File: config.mk
export PLATFORM = asap7
export DESIGN_NAME = eqy_miter_monitor
export DESIGN_NICKNAME = d
export VERILOG_FILES = /design/src/rtl/eqy_miter_monitor.sv
export SDC_FILE = /design/constraint.sdc
export NUM_CORES = 1
export LEC_CHECK = 0
export ABC_AREA = 1
export BUFFER_PORTS_ARGS = -buffer_cell BUFx4_ASAP7_75t_R
export CAP_MARGIN = 10
export CORE_MARGIN = 1
export CORE_UTILIZATION = 30
export CORNER = WC
export CTS_CLUSTER_SIZE = 16
export DETAILED_ROUTE_END_ITERATION = 12
export PLACE_DENSITY = 0.57
export SLEW_MARGIN = 20
export SYNTH_ARGS = -nofsm -noshare
export SYNTH_HDL_FRONTEND = slang
export SYNTH_SLANG_ARGS = --single-unit
export TNS_END_PERCENT = 30
File: constraint.sdc
# times in ps, capacitances in fF
create_clock -name clk -period 1180 [get_ports clk]
set_input_delay 236 -clock clk [delete_from_list [all_inputs] [get_ports clk]]
set_output_delay 236 -clock clk [all_outputs]
set_load 1 [all_outputs]
File: src/rtl/eqy_miter_monitor.sv
// Verdict collector for an EQY miter in simulation: skips settle samples after start,
// then accumulates a sticky fail flag, first-failure point/cycle and a saturating mismatch count.
module eqy_miter_monitor #(
   parameter int NPOINTS      = 8,
   parameter int CYCW         = 16,
   parameter int CNTW         = 8,
   parameter int SETTLE       = 2,
   parameter int MAX_CYCLES   = 1000,
   parameter int STOP_ON_FAIL = 1,
   localparam int IDXW        = (NPOINTS > 1) ? $clog2(NPOINTS) : 1
) (
   input  logic               clk,
   input  logic               rst_n,
   input  logic               start,
   input  logic               stop,
   input  logic               cmp_valid,
   input  logic [NPOINTS-1:0] cmp_ok,
   input  logic [NPOINTS-1:0] cmp_def,
   output logic               busy,
   output logic               done,
   output logic               pass,
   output logic               fail,
   output logic [IDXW-1:0]    first_idx,
   output logic [CYCW-1:0]    first_cycle,
   output logic [CNTW-1:0]    mismatch_cnt,
   output logic [CYCW-1:0]    cycle_cnt,
   output logic [1:0]         o_dbg_state
);

   typedef enum logic [1:0] {
      S_IDLE   = 2'd0,
      S_SETTLE = 2'd1,
      S_CHECK  = 2'd2,
      S_DONE   = 2'd3
   } state_t;

   localparam logic [7:0]      SETTLE_LAST = (SETTLE > 0) ? 8'(SETTLE - 1) : 8'd0;
   localparam logic [CYCW-1:0] MAX_LAST    = CYCW'(MAX_CYCLES - 1);

   state_t            r_state;
   state_t            w_state_next;
   logic [7:0]        r_settle_cnt;
   logic              r_fail;
   logic [IDXW-1:0]   r_first_idx;
   logic [CYCW-1:0]   r_first_cycle;
   logic [CNTW-1:0]   r_mismatch_cnt;
   logic [CYCW-1:0]   r_cycle_cnt;

   logic [NPOINTS-1:0] w_bad;
   logic               w_sample_fail;
   logic               w_start_ok;
   logic               w_budget_hit;
   logic [IDXW-1:0]    w_low_idx;

   // A point only counts as mismatching where the gold side is defined.
   assign w_bad         = cmp_def & ~cmp_ok;
   assign w_sample_fail = cmp_valid & (|w_bad);
   assign w_start_ok    = start & ((r_state == S_IDLE) | (r_state == S_DONE));
   assign w_budget_hit  = cmp_valid & (r_cycle_cnt == MAX_LAST);

   // Priority scan from the top so the lowest set bit wins.
   always_comb begin
      w_low_idx = '0;
      for (int i = NPOINTS - 1; i >= 0; i--) begin
         if (w_bad[i]) w_low_idx = IDXW'(i);
      end
   end

   always_ff @(posedge clk or negedge rst_n) begin
      if (!rst_n) r_state <= S_IDLE;
      else        r_state <= w_state_next;
   end

   always_comb begin
      w_state_next = r_state;
      case (r_state)
         S_IDLE, S_DONE: begin
            if (start) w_state_next = (SETTLE > 0) ? S_SETTLE : S_CHECK;
         end
         S_SETTLE: begin
            if (stop)                                            w_state_next = S_DONE;
            else if (cmp_valid && (r_settle_cnt == SETTLE_LAST)) w_state_next = S_CHECK;
         end
         S_CHECK: begin
            if (stop || w_budget_hit || ((STOP_ON_FAIL != 0) && w_sample_fail))
               w_state_next = S_DONE;
         end
         default: w_state_next = S_IDLE;
      endcase
   end

   always_comb begin
      busy = 1'b0;
      done = 1'b0;
      case (r_state)
         S_SETTLE, S_CHECK: busy = 1'b1;
         S_DONE:            done = 1'b1;
         default:           ;
      endcase
      pass = done & ~r_fail;
   end

   // Verdict registers; a sample counted in the stop/budget cycle is still folded in.
   always_ff @(posedge clk or negedge rst_n) begin
      if (!rst_n) begin
         r_settle_cnt   <= '0;
         r_fail         <= 1'b0;
         r_first_idx    <= '0;
         r_first_cycle  <= '0;
         r_mismatch_cnt <= '0;
         r_cycle_cnt    <= '0;
      end else if (w_start_ok) begin
         r_settle_cnt   <= '0;
         r_fail         <= 1'b0;
         r_first_idx    <= '0;
         r_first_cycle  <= '0;
         r_mismatch_cnt <= '0;
         r_cycle_cnt    <= '0;
      end else begin
         case (r_state)
            S_SETTLE: begin
               if (cmp_valid) r_settle_cnt <= r_settle_cnt + 8'd1;
            end
            S_CHECK: begin
               if (cmp_valid) begin
                  r_cycle_cnt <= r_cycle_cnt + CYCW'(1);
                  if (w_sample_fail) begin
                     if (r_mismatch_cnt != '1) r_mismatch_cnt <= r_mismatch_cnt + CNTW'(1);
                     if (!r_fail) begin
                        r_fail        <= 1'b1;
                        r_first_idx   <= w_low_idx;
                        r_first_cycle <= r_cycle_cnt;
                     end
                  end
               end
            end
            default: ;
         endcase
      end
   end

   assign fail         = r_fail;
   assign first_idx    = r_first_idx;
   assign first_cycle  = r_first_cycle;
   assign mismatch_cnt = r_mismatch_cnt;
   assign cycle_cnt    = r_cycle_cnt;
   assign o_dbg_state  = r_state;

endmodule

**Word level (Yosys, flattened, before mapping)**

Cells that the tools add are included.

- $lt $le $gt $ge: 0
- Div/mod/pow operators: 0
- Add/sub/neg operators: 3
- Bitwise operators: 8
- Reduce and logical (&&, ||, !) cells: 18
- Shift operators: 0
- $mul: 0
- Muxes and demuxes: 40
- Equal/unequal tests: 10

Operators by type and width:

| operator | number |
|---|---|
| $mux W16 | 8 |
| $mux W8 | 8 |
| $mux W3 | 13 |
| $add A16 B1 Y16 const B | 1 |
| $add A8 B1 Y8 const B | 2 |
| $eq A16 B10 Y1 const B | 1 |
| $reduce_bool A2 Y1 | 5 |
| $and A8 B8 Y8 | 1 |
| $eq A8 B1 Y1 const B | 1 |
| $mux W2 | 4 |
| $ne A8 B8 Y1 const B | 1 |
| $not A8 Y8 | 1 |
| $reduce_and A4 Y1 | 2 |
| $reduce_or A8 Y1 | 1 |
| $mux W1 | 6 |
| $pmux W2 S3 | 1 |
| $reduce_and A3 Y1 | 2 |
| $and A1 B1 Y1 | 4 |
| $eq A2 B2 Y1 const B | 2 |
| $ne A2 B2 Y1 const B | 2 |
| $reduce_and A2 Y1 | 2 |
| $reduce_or A2 Y1 | 2 |
| $ne A3 B3 Y1 const B | 1 |
| $eq A2 B1 Y1 const B | 1 |
| 6 further kinds | 7 |

- Logic and storage cells: 86
- Memories kept: 0
- ROM bits: 0
- Memory bits (writable): 0
- Register bits: 54
- Bits in latches: 0
- Bits of input ports: 21

**Logic depth before layout (Yosys ltp)**

Gate-level depths: netlist of run 1.

- Depth in word-level cells: 15
- Depth in mapped cells: 9

**Worst setup path after synthesis of run 1**

No wires, ideal clock.

- Path kind: input port to flip-flop
- From: input port cmp_ok[6]
- To: register r_first_cycle[10], in the netlist first_cycle[10]
- Arrival time: 499.3 ps
- Path buffers: 1
- Library setup time: 41.5 ps
- Path slack: 639.2 ps
- Stages on the path: 8
- Path through: INVx1 > AOI22x1 > NAND2x1 > OAI21x1 > INVx1 > NAND2x2 > BUFx4f > OAI22x1

- Cells in the longest elaborated chain, start to end: 6

Ends and longest elaborated chain:

| element | RTL line | source |
|---|---|---|
| start, declared | 17 | `input logic [NPOINTS-1:0] cmp_ok,` |
| $not A8 Y8 | 56 | `assign w_bad = cmp_def & ~cmp_ok;` |
| $and A8 B8 Y8 | 56 |  |
| $reduce_or A8 Y1 | 57 | `assign w_sample_fail = cmp_valid & (\|w_bad);` |
| $and A1 B1 Y1 | 57 |  |
| $reduce_bool A2 Y1 (no line) | -- |  |
| $reduce_and A4 Y1 (no line) | -- |  |
| end signal, assigned | 132 | `r_first_cycle <= r_cycle_cnt;` |
| end, declared | 45 | `logic [CYCW-1:0] r_first_cycle;` |

Every way passes these cells.
A chain may end at the register's enable or synchronous reset.

**Worst setup path after layout of run 1**

- From: register r_state[1], in the netlist o_dbg_state[1]
- To: register r_first_cycle[13], in the netlist first_cycle[13]

- Cells in the longest elaborated chain, start to end: 5

Ends and longest elaborated chain:

| element | RTL line | source |
|---|---|---|
| start, declared | 40 | `state_t r_state;` |
| start signal, assigned | 71 | `else r_state <= w_state_next;` |
| $eq A2 B2 Y1 / $logic_not A2 Y1 (equally long branches) | 58 | `assign w_start_ok = start & ((r_state == S_IDLE) \| (r_state == S_DONE));` |
| $or A1 B1 Y1 | 58 |  |
| $and A1 B1 Y1 | 58 |  |
| $ne A2 B1 Y1 (no line) / $reduce_bool A2 Y1 (equally long branches) | -- |  |
| $reduce_and A4 Y1 (no line) | -- |  |

Several ways; a longest one is shown, not always the timed one.

==> results of run 1 <==
layout make-up:
| type | instances | area, um^2 |
|---|---|---|
| clock inverter | 3 | 0.496 |
| multi-input combinational | 232 | 24.5 |
| tap | 94 | 2.74 |
| clock buffer | 5 | 0.510 |
| inverter | 79 | 3.57 |
| timing repair buffer | 70 | 7.12 |
| sequential | 54 | 20.5 |
| tie | 54 | 2.36 |
| fill | 858 | 101 |
layer usage:
metal | global-route usage (%) | up-vias
M4 | 2.08 | 31
M7 | 0 | -
M3 | 10.6 | 156
M6 | 0 | 0
M5 | 1.54 | 0
M2 | 14.1 | 1896
M1 | - | 1359
power by group through the flow:
stage	combinational, W	clock, W	sequential (W)
2_1_floorplan	0.0000598	0	0.0000420
3_3_place_gp	0.0000746	0	0.0000440
3_5_place_dp	0.0000750	0	0.0000440
4_1_cts	0.0000753	0.0000232	0.0000430
5_1_grt	0.0000790	0.0000247	0.0000435
6_report	0.0000742	0.0000224	0.0000429
cell usage after synthesis:
| library cell | number | area (um^2) |
|---|---|---|
| OR3x1 | 2 | 0.175 |
| OR2x2 | 1 | 0.0875 |
| XOR2x2 | 1 | 0.160 |
| DFFASRHQNx1 | 54 | 20.5 |
| NAND2x2 | 5 | 0.729 |
| OAI21x1 | 21 | 2.45 |
| AOI211x1 | 3 | 0.525 |
| NOR2x1 | 38 | 3.32 |
| BUFx6f | 5 | 0.729 |
| BUFx2 | 6 | 0.437 |
| OA21x2 | 6 | 0.612 |
| NAND3x1 | 11 | 1.76 |
| AOI22x1 | 5 | 0.729 |
| BUFx3 | 1 | 0.0875 |
| INVx4 | 2 | 0.175 |
| AO21x1 | 9 | 0.787 |
| TIEHIx1 | 1 | 0.0437 |
| INVx1 | 76 | 3.32 |
| INVx3 | 1 | 0.0729 |
| AND3x1 | 23 | 2.01 |
| OAI22x1 | 15 | 2.19 |
| BUFx4f | 1 | 0.117 |
| NOR3x1 | 4 | 0.642 |
| AND2x2 | 18 | 1.57 |
| NOR2x2 | 4 | 0.583 |
| OA211x2 | 1 | 0.117 |
| NAND2x1 | 53 | 4.64 |
| AOI21x1 | 12 | 1.40 |
cell usage in the layout, fill, tap and decap left out, drive strengths merged, types with 12 or more instances in the layout:
cell type  count
INV           81
BUF           75
NAND2         58
DFFASRHQN     54
TIEHI         54
NOR2          42
AND3          23
OAI21         21
AND2          18
OAI22         15
AOI21         12
flip-flops by register name (all words and copies together), names as in the netlist:
register	cells
cycle_cnt	16
fail	1
o_dbg_state	2
first_cycle	16
r_settle_cnt	8
first_idx	3
mismatch_cnt	8
worst max-delay path, cell delays in order (launching register included):
cell         delay [ps]
DFFASRHQNx1         150
XOR2x2               77
NOR2x2               88
INVx4                76
AOI21x1              26
BUFx2               102
NAND2x1              36
OAI21x1              18
path summary, 6_finish.rpt:
check | slack (ps) | endpoint
setup reg to reg | 552 | first_cycle[13]
hold reg to reg | 82 | first_cycle[14]
setup / recovery | 552 | first_cycle[13]
min in group asynchronous | 181 | first_cycle[4]
hold / removal | 82 | first_cycle[14]
max in group asynchronous | 948 | r_settle_cnt[1]
stage by stage:
stage / hold WS [ps] / instances
after global placement: 82.8 / 583
after CTS: 82.8 / 591
after global routing: 84.9 / 591
after detailed placement: 83.7 / 583
final: 82.0 / 591
after floorplan: 79.3 / 432
cell families after synthesis:
family          synth area share, %
xor+xnor                      0.321
compound gates                 17.6
buf+inv                        9.89
other cells                  0.0876
simple gates                   31.1
flops                          41.0
==> out/metrics.cfg, run 1 <==
[clock_network]
root_buffer = BUFx4
cts-hold-fix-buffers = 0
clk_pin_slew_ps = 47
cts_max_level = 2
postCtsSetupBuffers = 0
cts_buffer_depth = 2
cts_buffers = 5
ctsResizeCount = 0
cts_tree = built
clkLatencyLatePin_ps = 90
cts_sinks = 54

[die]
rows = 47
ios = 70
start_util_pct = 30.6
dieArea_um2 = 222
core_area_um2 = 163
die_y_um = 14.9
die_x_um = 14.9

[power_and_ir_drop]
p_per_area_nw_per_um2 = 2260
internal_power_w = 0.0000721
combPwrFrac_pct = 53.2
cellLeakagePower_nw = 697
p_sw_share_pct = 47.9
clkPwrFrac_pct = 16.1
p_switching_w = 0.0000668
power.total_w = 0.000140
seq_power_share_pct = 30.8
ir_worst_vdd_mv = 0.653

[timing]
max-slew-margin-rel_pct = 39.8
fin_ws_ps = 552
tns_ps = 0
setup_viol = 0
slew_violations = 0
finalClockSkew_ps = 7.66
period_share_pct = 53.2
tightestPinTransition_ps = 193
post-route-min-period_ps = 628
rsz0062_at_grt = no
fmax_mhz = 1590
finalHoldViolCount = 0

[cells_and_area]
post-route-util_pct = 37.9
fin_area_um2 = 61.8
insertedDiodeCount = 0
area_delta_synth_final_pct = 23.6
final_net_count = 517
drive_gt1_share_pct = 23.5

[critical_path]
r2r_start = o_dbg_state[1]
crit_path_start = o_dbg_state[1]
required_ps = 1235
r2r_cells = 7
worstPathArrival_ps = 683
cp-end-kind = register
start_kind = register
path_class = register to register
worst-path-max-fanout = 23

[synthesis]
ys_ff_latch = 54
syn_area_per_cell_um2 = 0.132
syn_area_um2 = 50.0
ys_types = 28
synthCells = 379
ys_warn_count = 1
yosysSeqAreaShare_pct = 41.0

[route]
wl_um = 1000
post_drt_wl_per_cell_um = 1.70
antenna_left = 0
wl_m4_um = 78
drtIter0Drc = 109
top_layer = M5
dr.pass1.iters = 2
viasPerCell = 5.82
wl_m2_um = 436
m3_length_um = 462
vias = 3442
drcViolationCount = 0

[grt]
grt_max_degree = 55
grt_util_all_layers_pct = 5.78
grt_first_pass_wirelength_um = 1670
grt_overflow = 0
grt_pass1_vias = 3362

[status]
status = finished clean

[hold_path]
hold_start = first_cycle[14]
hold_path.class = register to register
hold_depth = 1

[run]
drv_cap = 0

[placement]
placed_cell_area_um2 = 60.8
gp_congestion = 0.525
hpwl_um = 767
io_buffers = 69
dp_slack_ps = 486

(Power assumes the default switching activity.)
==> run 2: changes to the inputs <==
Settings changed: ABC_AREA 1 to 0.
Clock period 1180 ps to 620 ps, I/O delays scaled along.
==> out/metrics.cfg, run 2 <==
[critical_path]
cp-end-kind = register
critPathTopFamily = simple AND/OR/NAND/NOR gates
critPathBufInv = 0  ; -2
worstPathCellList = OR5x1 > OR5x1 > OR2x2 > OR3x1 > OAI21x1 > AND3x2
crit_path_top_delay_cell = DFFASRHQNx1
slowest_delay_ps = 126  ; -24 ps
worstPathArrival_ps = 599  ; -84 ps
start_kind = register
cpMostUsedCell = OR5x1
worst-path-max-fanout = 6  ; -74%
path_class = register to register
required_ps = 687  ; -548 ps

[grt]
use_m4_pct = 1.96  ; -0.12 points
grt_max_degree = 55  ; unchanged
grt_overflow = 0  ; unchanged
grt_pass1_vias = 3017  ; -10%
grtUsagem3_pct = 10.7  ; +0.036 points
use_m2_pct = 13.8  ; -0.30 points
grt_first_pass_wirelength_um = 1460  ; -13%
grt_util_all_layers_pct = 5.71  ; -0.070 points
busiest_layer = M2

[route]
drcViolationCount = 0  ; unchanged
wl_um = 899  ; -10%
drtIter0Drc = 98  ; -10%
antenna_left = 0  ; unchanged
viasPerCell = 6.14  ; +5.5%
dr.pass1.iters = 3  ; +1
post_drt_wl_per_cell_um = 1.72  ; +1.4%
vias = 3213  ; -6.7%

[cells_and_area]
regArea_um2 = 20.5  ; unchanged
fillers = 721  ; -16%
layout_common_cells = 74 x BUFx4, 60 x INVx1, 54 x DFFASRHQNx1, 54 x TIEHIx1, 36 x OR3x1
final_common_cell = BUFx4
final_cells = 523  ; -12%
final_net_count = 455  ; -12%
area_delta_synth_final_pct = 27.2
drive_gt1_share_pct = 29.2  ; +5.7 points
multi_input_area_um2 = 18.9  ; -23%
insertedDiodeCount = 0  ; unchanged

[synthesis]
synth_top_cell_area_share_pct = 47.0  ; +6.0 points
yosysSeqAreaShare_pct = 47.0  ; +6.0 points
yosys.area.top_type = DFFASRHQNx1
ys_types = 30  ; +7.1%
synth-async-reset-ratio_pct = 100  ; unchanged
syn_area_per_cell_um2 = 0.137  ; +3.9%
yosysMostFrequentCell = INVx1
ys_warn_count = 1  ; unchanged
syn_area_um2 = 43.6  ; -13%
ys_ff_latch = 54  ; unchanged
synthTopCellsByCount = 60 x INVx1, 54 x DFFASRHQNx1, 36 x OR3x1
synthCells = 318  ; -16%
ys.flop_type = DFFASRHQNx1
netlist_top_cells_area = DFFASRHQNx1 47%, OR3x1 7.2%, OAI21x1 6.7%

[power_and_ir_drop]
ir_worst_vdd_mv = 1.26  ; +94%
p_per_area_nw_per_um2 = 3440  ; +52%
cellLeakagePower_nw = 688  ; -1.2%

[die]
die_y_um = 14.1  ; -5.7%
die_x_um = 14.1  ; -5.7%
start_util_pct = 30.6  ; -0.038 points
dieArea_um2 = 197  ; -11%
ios = 70  ; unchanged
core_area_um2 = 142  ; -13%
rows = 44  ; -6.4%

[timing]
post-route-min-period_ps = 532  ; -95.6 ps
tns_ps = 0  ; unchanged
finalHoldViolCount = 0  ; unchanged
setup_viol = 0  ; unchanged
max-slew-margin-rel_pct = 36.4  ; -3.4 points
period_share_pct = 85.8  ; +33 points
finalClockSkew_ps = 7.32  ; -0.342 ps
whs_ps = 66.2  ; -15.8 ps
tightestPinTransition_ps = 204  ; +11.0 ps
slew_violations = 0  ; unchanged
fmax_mhz = 1880  ; +18%
rsz0062_at_grt = no

[clock_network]
postCtsSetupBuffers = 0  ; unchanged
clk_pin_slew_ps = 48  ; +2 ps
cts_max_level = 2  ; unchanged
cts-hold-fix-buffers = 0  ; unchanged
cts_sinks = 54  ; unchanged
root_buffer = BUFx4
cts_buffer_depth = 2  ; unchanged
cts_buffers = 5  ; unchanged
ctsResizeCount = 0  ; unchanged
cts_tree = built
clkLatencyLatePin_ps = 88  ; -2 ps

[placement]
io_buffers = 69  ; unchanged
placed_cells = 515  ; -12%
gp_congestion = 0.558  ; +6.3%
hpwl_um = 675  ; -12%

[status]
status = finished clean

[hold_path]
hold_path.class = input port to async pin

[run]
drv_cap = 0  ; unchanged

-- run 2: cell count changes after synthesis, moves of 8 or more --
| cell | before | now |
|---|---|---|
| OAI22x1 | 15 | 2 |
| NOR2x1 | 38 | 10 |
| NAND2x1 | 53 | 14 |
| XNOR2x2 | 0 | 9 |
| INVx1 | 76 | 60 |
| AND4x1 | 0 | 8 |
| AOI21x1 | 12 | 2 |
| NAND3x1 | 11 | 0 |
| OR3x1 | 2 | 36 |
| BUFx2 | 6 | 18 |
-- run 2: worst reg2reg max path, delay by kind of cell (launching register included) --
family,cells,stage delay [ps]
simple gates,5,364
flops,1,126
compound gates,1,24
-- run 2: path summary, 6_finish.rpt --
kind | startpoint | end | slack (ps) | cells past startpoint
setup reg to reg | cycle_cnt[6] | cycle_cnt[15] | 88 | 6
max in group asynchronous | rst_n | mismatch_cnt[2] | 496 | 1
min in group clk | cmp_def[0] | first_idx[0] | 80 | 3
setup / recovery | cycle_cnt[6] | cycle_cnt[15] | 88 | 6
hold / removal | rst_n | first_cycle[1] | 66 | 1
hold reg to reg | cycle_cnt[9] | first_cycle[9] | 86 | 1
-- run 2: power breakdown --
part	switching [W]	total (W)	internal [W]	leakage, nW
clock	0.0000265	0.0000440	0.0000174	15.1
sequential	0.00000764	0.0000672	0.0000595	100
combinational	0.0000416	0.0000796	0.0000375	573
-- run 2: routing by layer --
layer,wire [um],vias up
M7,0,-
M6,0,0
M5,34,0
M4,81,44
M3,423,173
M2,359,1779
M1,-,1217
-- run 2: area by class of cell --
type	instances	share of cell area (%)
tie	54	4.26
timing repair buffer	75	13.5
inverter	62	4.95
tap	88	4.63
clock buffer	6	1.24
sequential	54	36.9
multi-input combinational	182	34.1
clock inverter	2	0.368
-- run 2: kinds of logic after synthesis --
logic type      Yosys count  share of synthesized area [%]
buf+inv                  81                           9.50
other cells               1                          0.100
simple gates            112                           23.2
fa+ha+maj                 1                          0.301
flops                    54                           47.0
xor+xnor                 14                           5.19
compound gates           55                           14.7
-- run 2: stage by stage --
step | power [W] | worst slack [ps] | cell area, um^2 | utilization (%)
finish | 0.000191 | 87.9 | 55.4 | 38.9
global route | 0.000200 | 71.5 | 55.4 | 38.9
CTS | 0.000192 | 84.0 | 55.4 | 38.9
detailed placement | 0.000149 | 84.9 | 54.5 | 38.3
global placement | 0.000149 | 88.8 | 54.5 | 38.3
floorplan | 0.000127 | 108 | 45.9 | -
==> run 3: changes to the inputs <==
Settings changed: PLACE_DENSITY 0.57 to 0.52.
==> out/metrics.cfg, run 3 (synthesis gave the netlist of run 2 again) <==
[hold_path]
hold_path.class = input port to async pin

[clock_network]
postCtsSetupBuffers = 0  ; unchanged
clk_pin_slew_ps = 47  ; about the same
cts-hold-fix-buffers = 0  ; unchanged
cts_buffers = 5  ; unchanged
cts_buffer_depth = 2  ; unchanged
cts_sinks = 54  ; unchanged
root_buffer = BUFx4
ctsResizeCount = 0  ; unchanged
clkLatencyLatePin_ps = 88  ; about the same
cts_max_level = 2  ; unchanged
cts_tree = built

[power_and_ir_drop]
cellLeakagePower_nw = 684  ; -0.67%
combPwrFrac_pct = 42.9  ; +1.2 points
p_switching_w = 0.0000756  ; -0.26%
ir_worst_vdd_mv = 1.21  ; -4.2%
clkPwrFrac_pct = 21.0  ; -2.0 points
p_per_area_nw_per_um2 = 3370  ; -2.0%
seq_power_share_pct = 36.1  ; +0.9 points
power.total_w = 0.000186  ; -2.4%
internal_power_w = 0.000110  ; -3.8%
p_sw_share_pct = 40.6  ; +0.86 points

[cells_and_area]
multi_input_area_um2 = 18.9  ; unchanged
drive_gt1_share_pct = 29.0  ; -0.16 points
insertedDiodeCount = 0  ; unchanged
layout_common_cells = 74 x BUFx4, 60 x INVx1, 54 x DFFASRHQNx1, 54 x TIEHIx1, 36 x OR3x1
final_cells = 522  ; -0.19%
fillers = 738  ; +2.4%
regArea_um2 = 20.5  ; unchanged
area_delta_synth_final_pct = 26.7
final_net_count = 455  ; unchanged
final_common_cell = BUFx4

[die]
die_x_um = 14.1  ; unchanged
ios = 70  ; unchanged
rows = 44  ; unchanged
core_area_um2 = 142  ; unchanged
start_util_pct = 30.6  ; unchanged
dieArea_um2 = 197  ; unchanged
die_y_um = 14.1  ; unchanged

[grt]
grt_util_all_layers_pct = 5.83  ; +0.12 points
grt_max_degree = 55  ; unchanged
grt_first_pass_wirelength_um = 1470  ; +0.75%
grt_overflow = 0  ; unchanged
grt_pass1_vias = 2966  ; -1.7%

[route]
post_drt_wl_per_cell_um = 1.79  ; +4.0%
antenna_left = 0  ; unchanged
wl_m4_um = 76  ; -6.2%
drcViolationCount = 0  ; unchanged
viasPerCell = 6.12  ; -0.34%
vias = 3196  ; -0.53%
dr.pass1.iters = 4  ; +1
drtIter0Drc = 73  ; -26%
wl_um = 933  ; +3.8%
m3_length_um = 448  ; +5.9%
wl_m2_um = 375  ; +4.5%

[placement]
io_buffers = 69  ; unchanged
placed_cells = 515  ; unchanged
gp_congestion = 0.558  ; about the same
hpwl_um = 683  ; +1.1%

[critical_path]
r2r_start = cycle_cnt[6]
crit_path_top_delay_cell = DFFASRHQNx1
worst-path-max-fanout = 6  ; unchanged
r2r_slack_ps = 84  ; -4 ps
slowest_delay_ps = 123  ; -2 ps
r2r-end = cycle_cnt[15]
worstPathArrival_ps = 597  ; -2 ps
path_class = register to register
start_kind = register
cpMostUsedCell = OR5x1
worstPathCellList = OR5x1 > OR5x1 > OR2x2 > OR3x1 > OAI21x1 > AND3x2
r2r_cells = 6  ; unchanged
required_ps = 681  ; -6 ps
cp-end-kind = register

[timing]
finalClockSkew_ps = 7.30  ; -0.0223 ps
setup_viol = 0  ; unchanged
fmax_mhz = 1870  ; -0.69%
slew_violations = 0  ; unchanged
period_share_pct = 86.4  ; +0.59 points
finalHoldViolCount = 0  ; unchanged
tightestPinTransition_ps = 198  ; -5.99 ps
rsz0062_at_grt = no
post-route-min-period_ps = 536  ; +3.68 ps
tns_ps = 0  ; unchanged
max-slew-margin-rel_pct = 38.3  ; +1.9 points

[status]
status = finished clean

[run]
drv_cap = 0  ; unchanged

[run 3: layout make-up]
cell class	instances	area share (%)
Tie cell	54	4.28
Timing Repair Buffer	75	13.5
Multi-Input combinational cell	182	34.2
Sequential cell	54	37.1
Tap cell	88	4.65
Clock inverter	2	0.317
Clock buffer	5	0.924
Inverter	62	4.96
[run 3: per-layer routing]
layer | global-route usage, % | share of wire, %
M2 | 13.3 | 40
M3 | 11.6 | 48
M4 | 1.84 | 8.1
M5 | 1.75 | 3.5
M6 | 0 | 0
M7 | 0 | 0
[run 3: critical path, delay by kind of cell (launching register included)]
family,cells,cell delay (ps)
flops,1,123
simple gates,5,360
compound gates,1,24
[run 3: metrics by stage]
step	setup WS, ps	hold WS (ps)	utilization, %	area, um^2
2_1_floorplan	108	83.8	-	45.9
3_3_place_gp	86.8	88.5	38.3	54.5
5_1_grt	66.5	69.7	38.8	55.2
6_report	84.2	67.4	38.8	55.2
3_5_place_dp	87.6	89.7	38.3	54.5
4_1_cts	81.0	69.6	38.8	55.2
[run 3: worst max-delay path by stage]
stage / cells after the start / from / to / slack (ps)
5_1_grt: 6 / cycle_cnt[6] / cycle_cnt[15] / 66
3_5_place_dp: 6 / cycle_cnt[6] / cycle_cnt[15] / 88
6_report: 6 / cycle_cnt[6] / cycle_cnt[15] / 84
2_1_floorplan: 7 / cmp_valid / r_settle_cnt[7] / 108
3_3_place_gp: 6 / cycle_cnt[6] / cycle_cnt[15] / 87
4_1_cts: 6 / cycle_cnt[6] / cycle_cnt[15] / 81
[run 3: power groups by stage]
stage / clock network, W / logic, W / registers [W]
floorplan: 0 / 0.0000605 / 0.0000662
global placement: 0 / 0.0000802 / 0.0000689
detailed placement: 0 / 0.0000804 / 0.0000689
CTS: 0.0000402 / 0.0000808 / 0.0000672
global route: 0.0000422 / 0.0000843 / 0.0000679
finish: 0.0000392 / 0.0000798 / 0.0000673
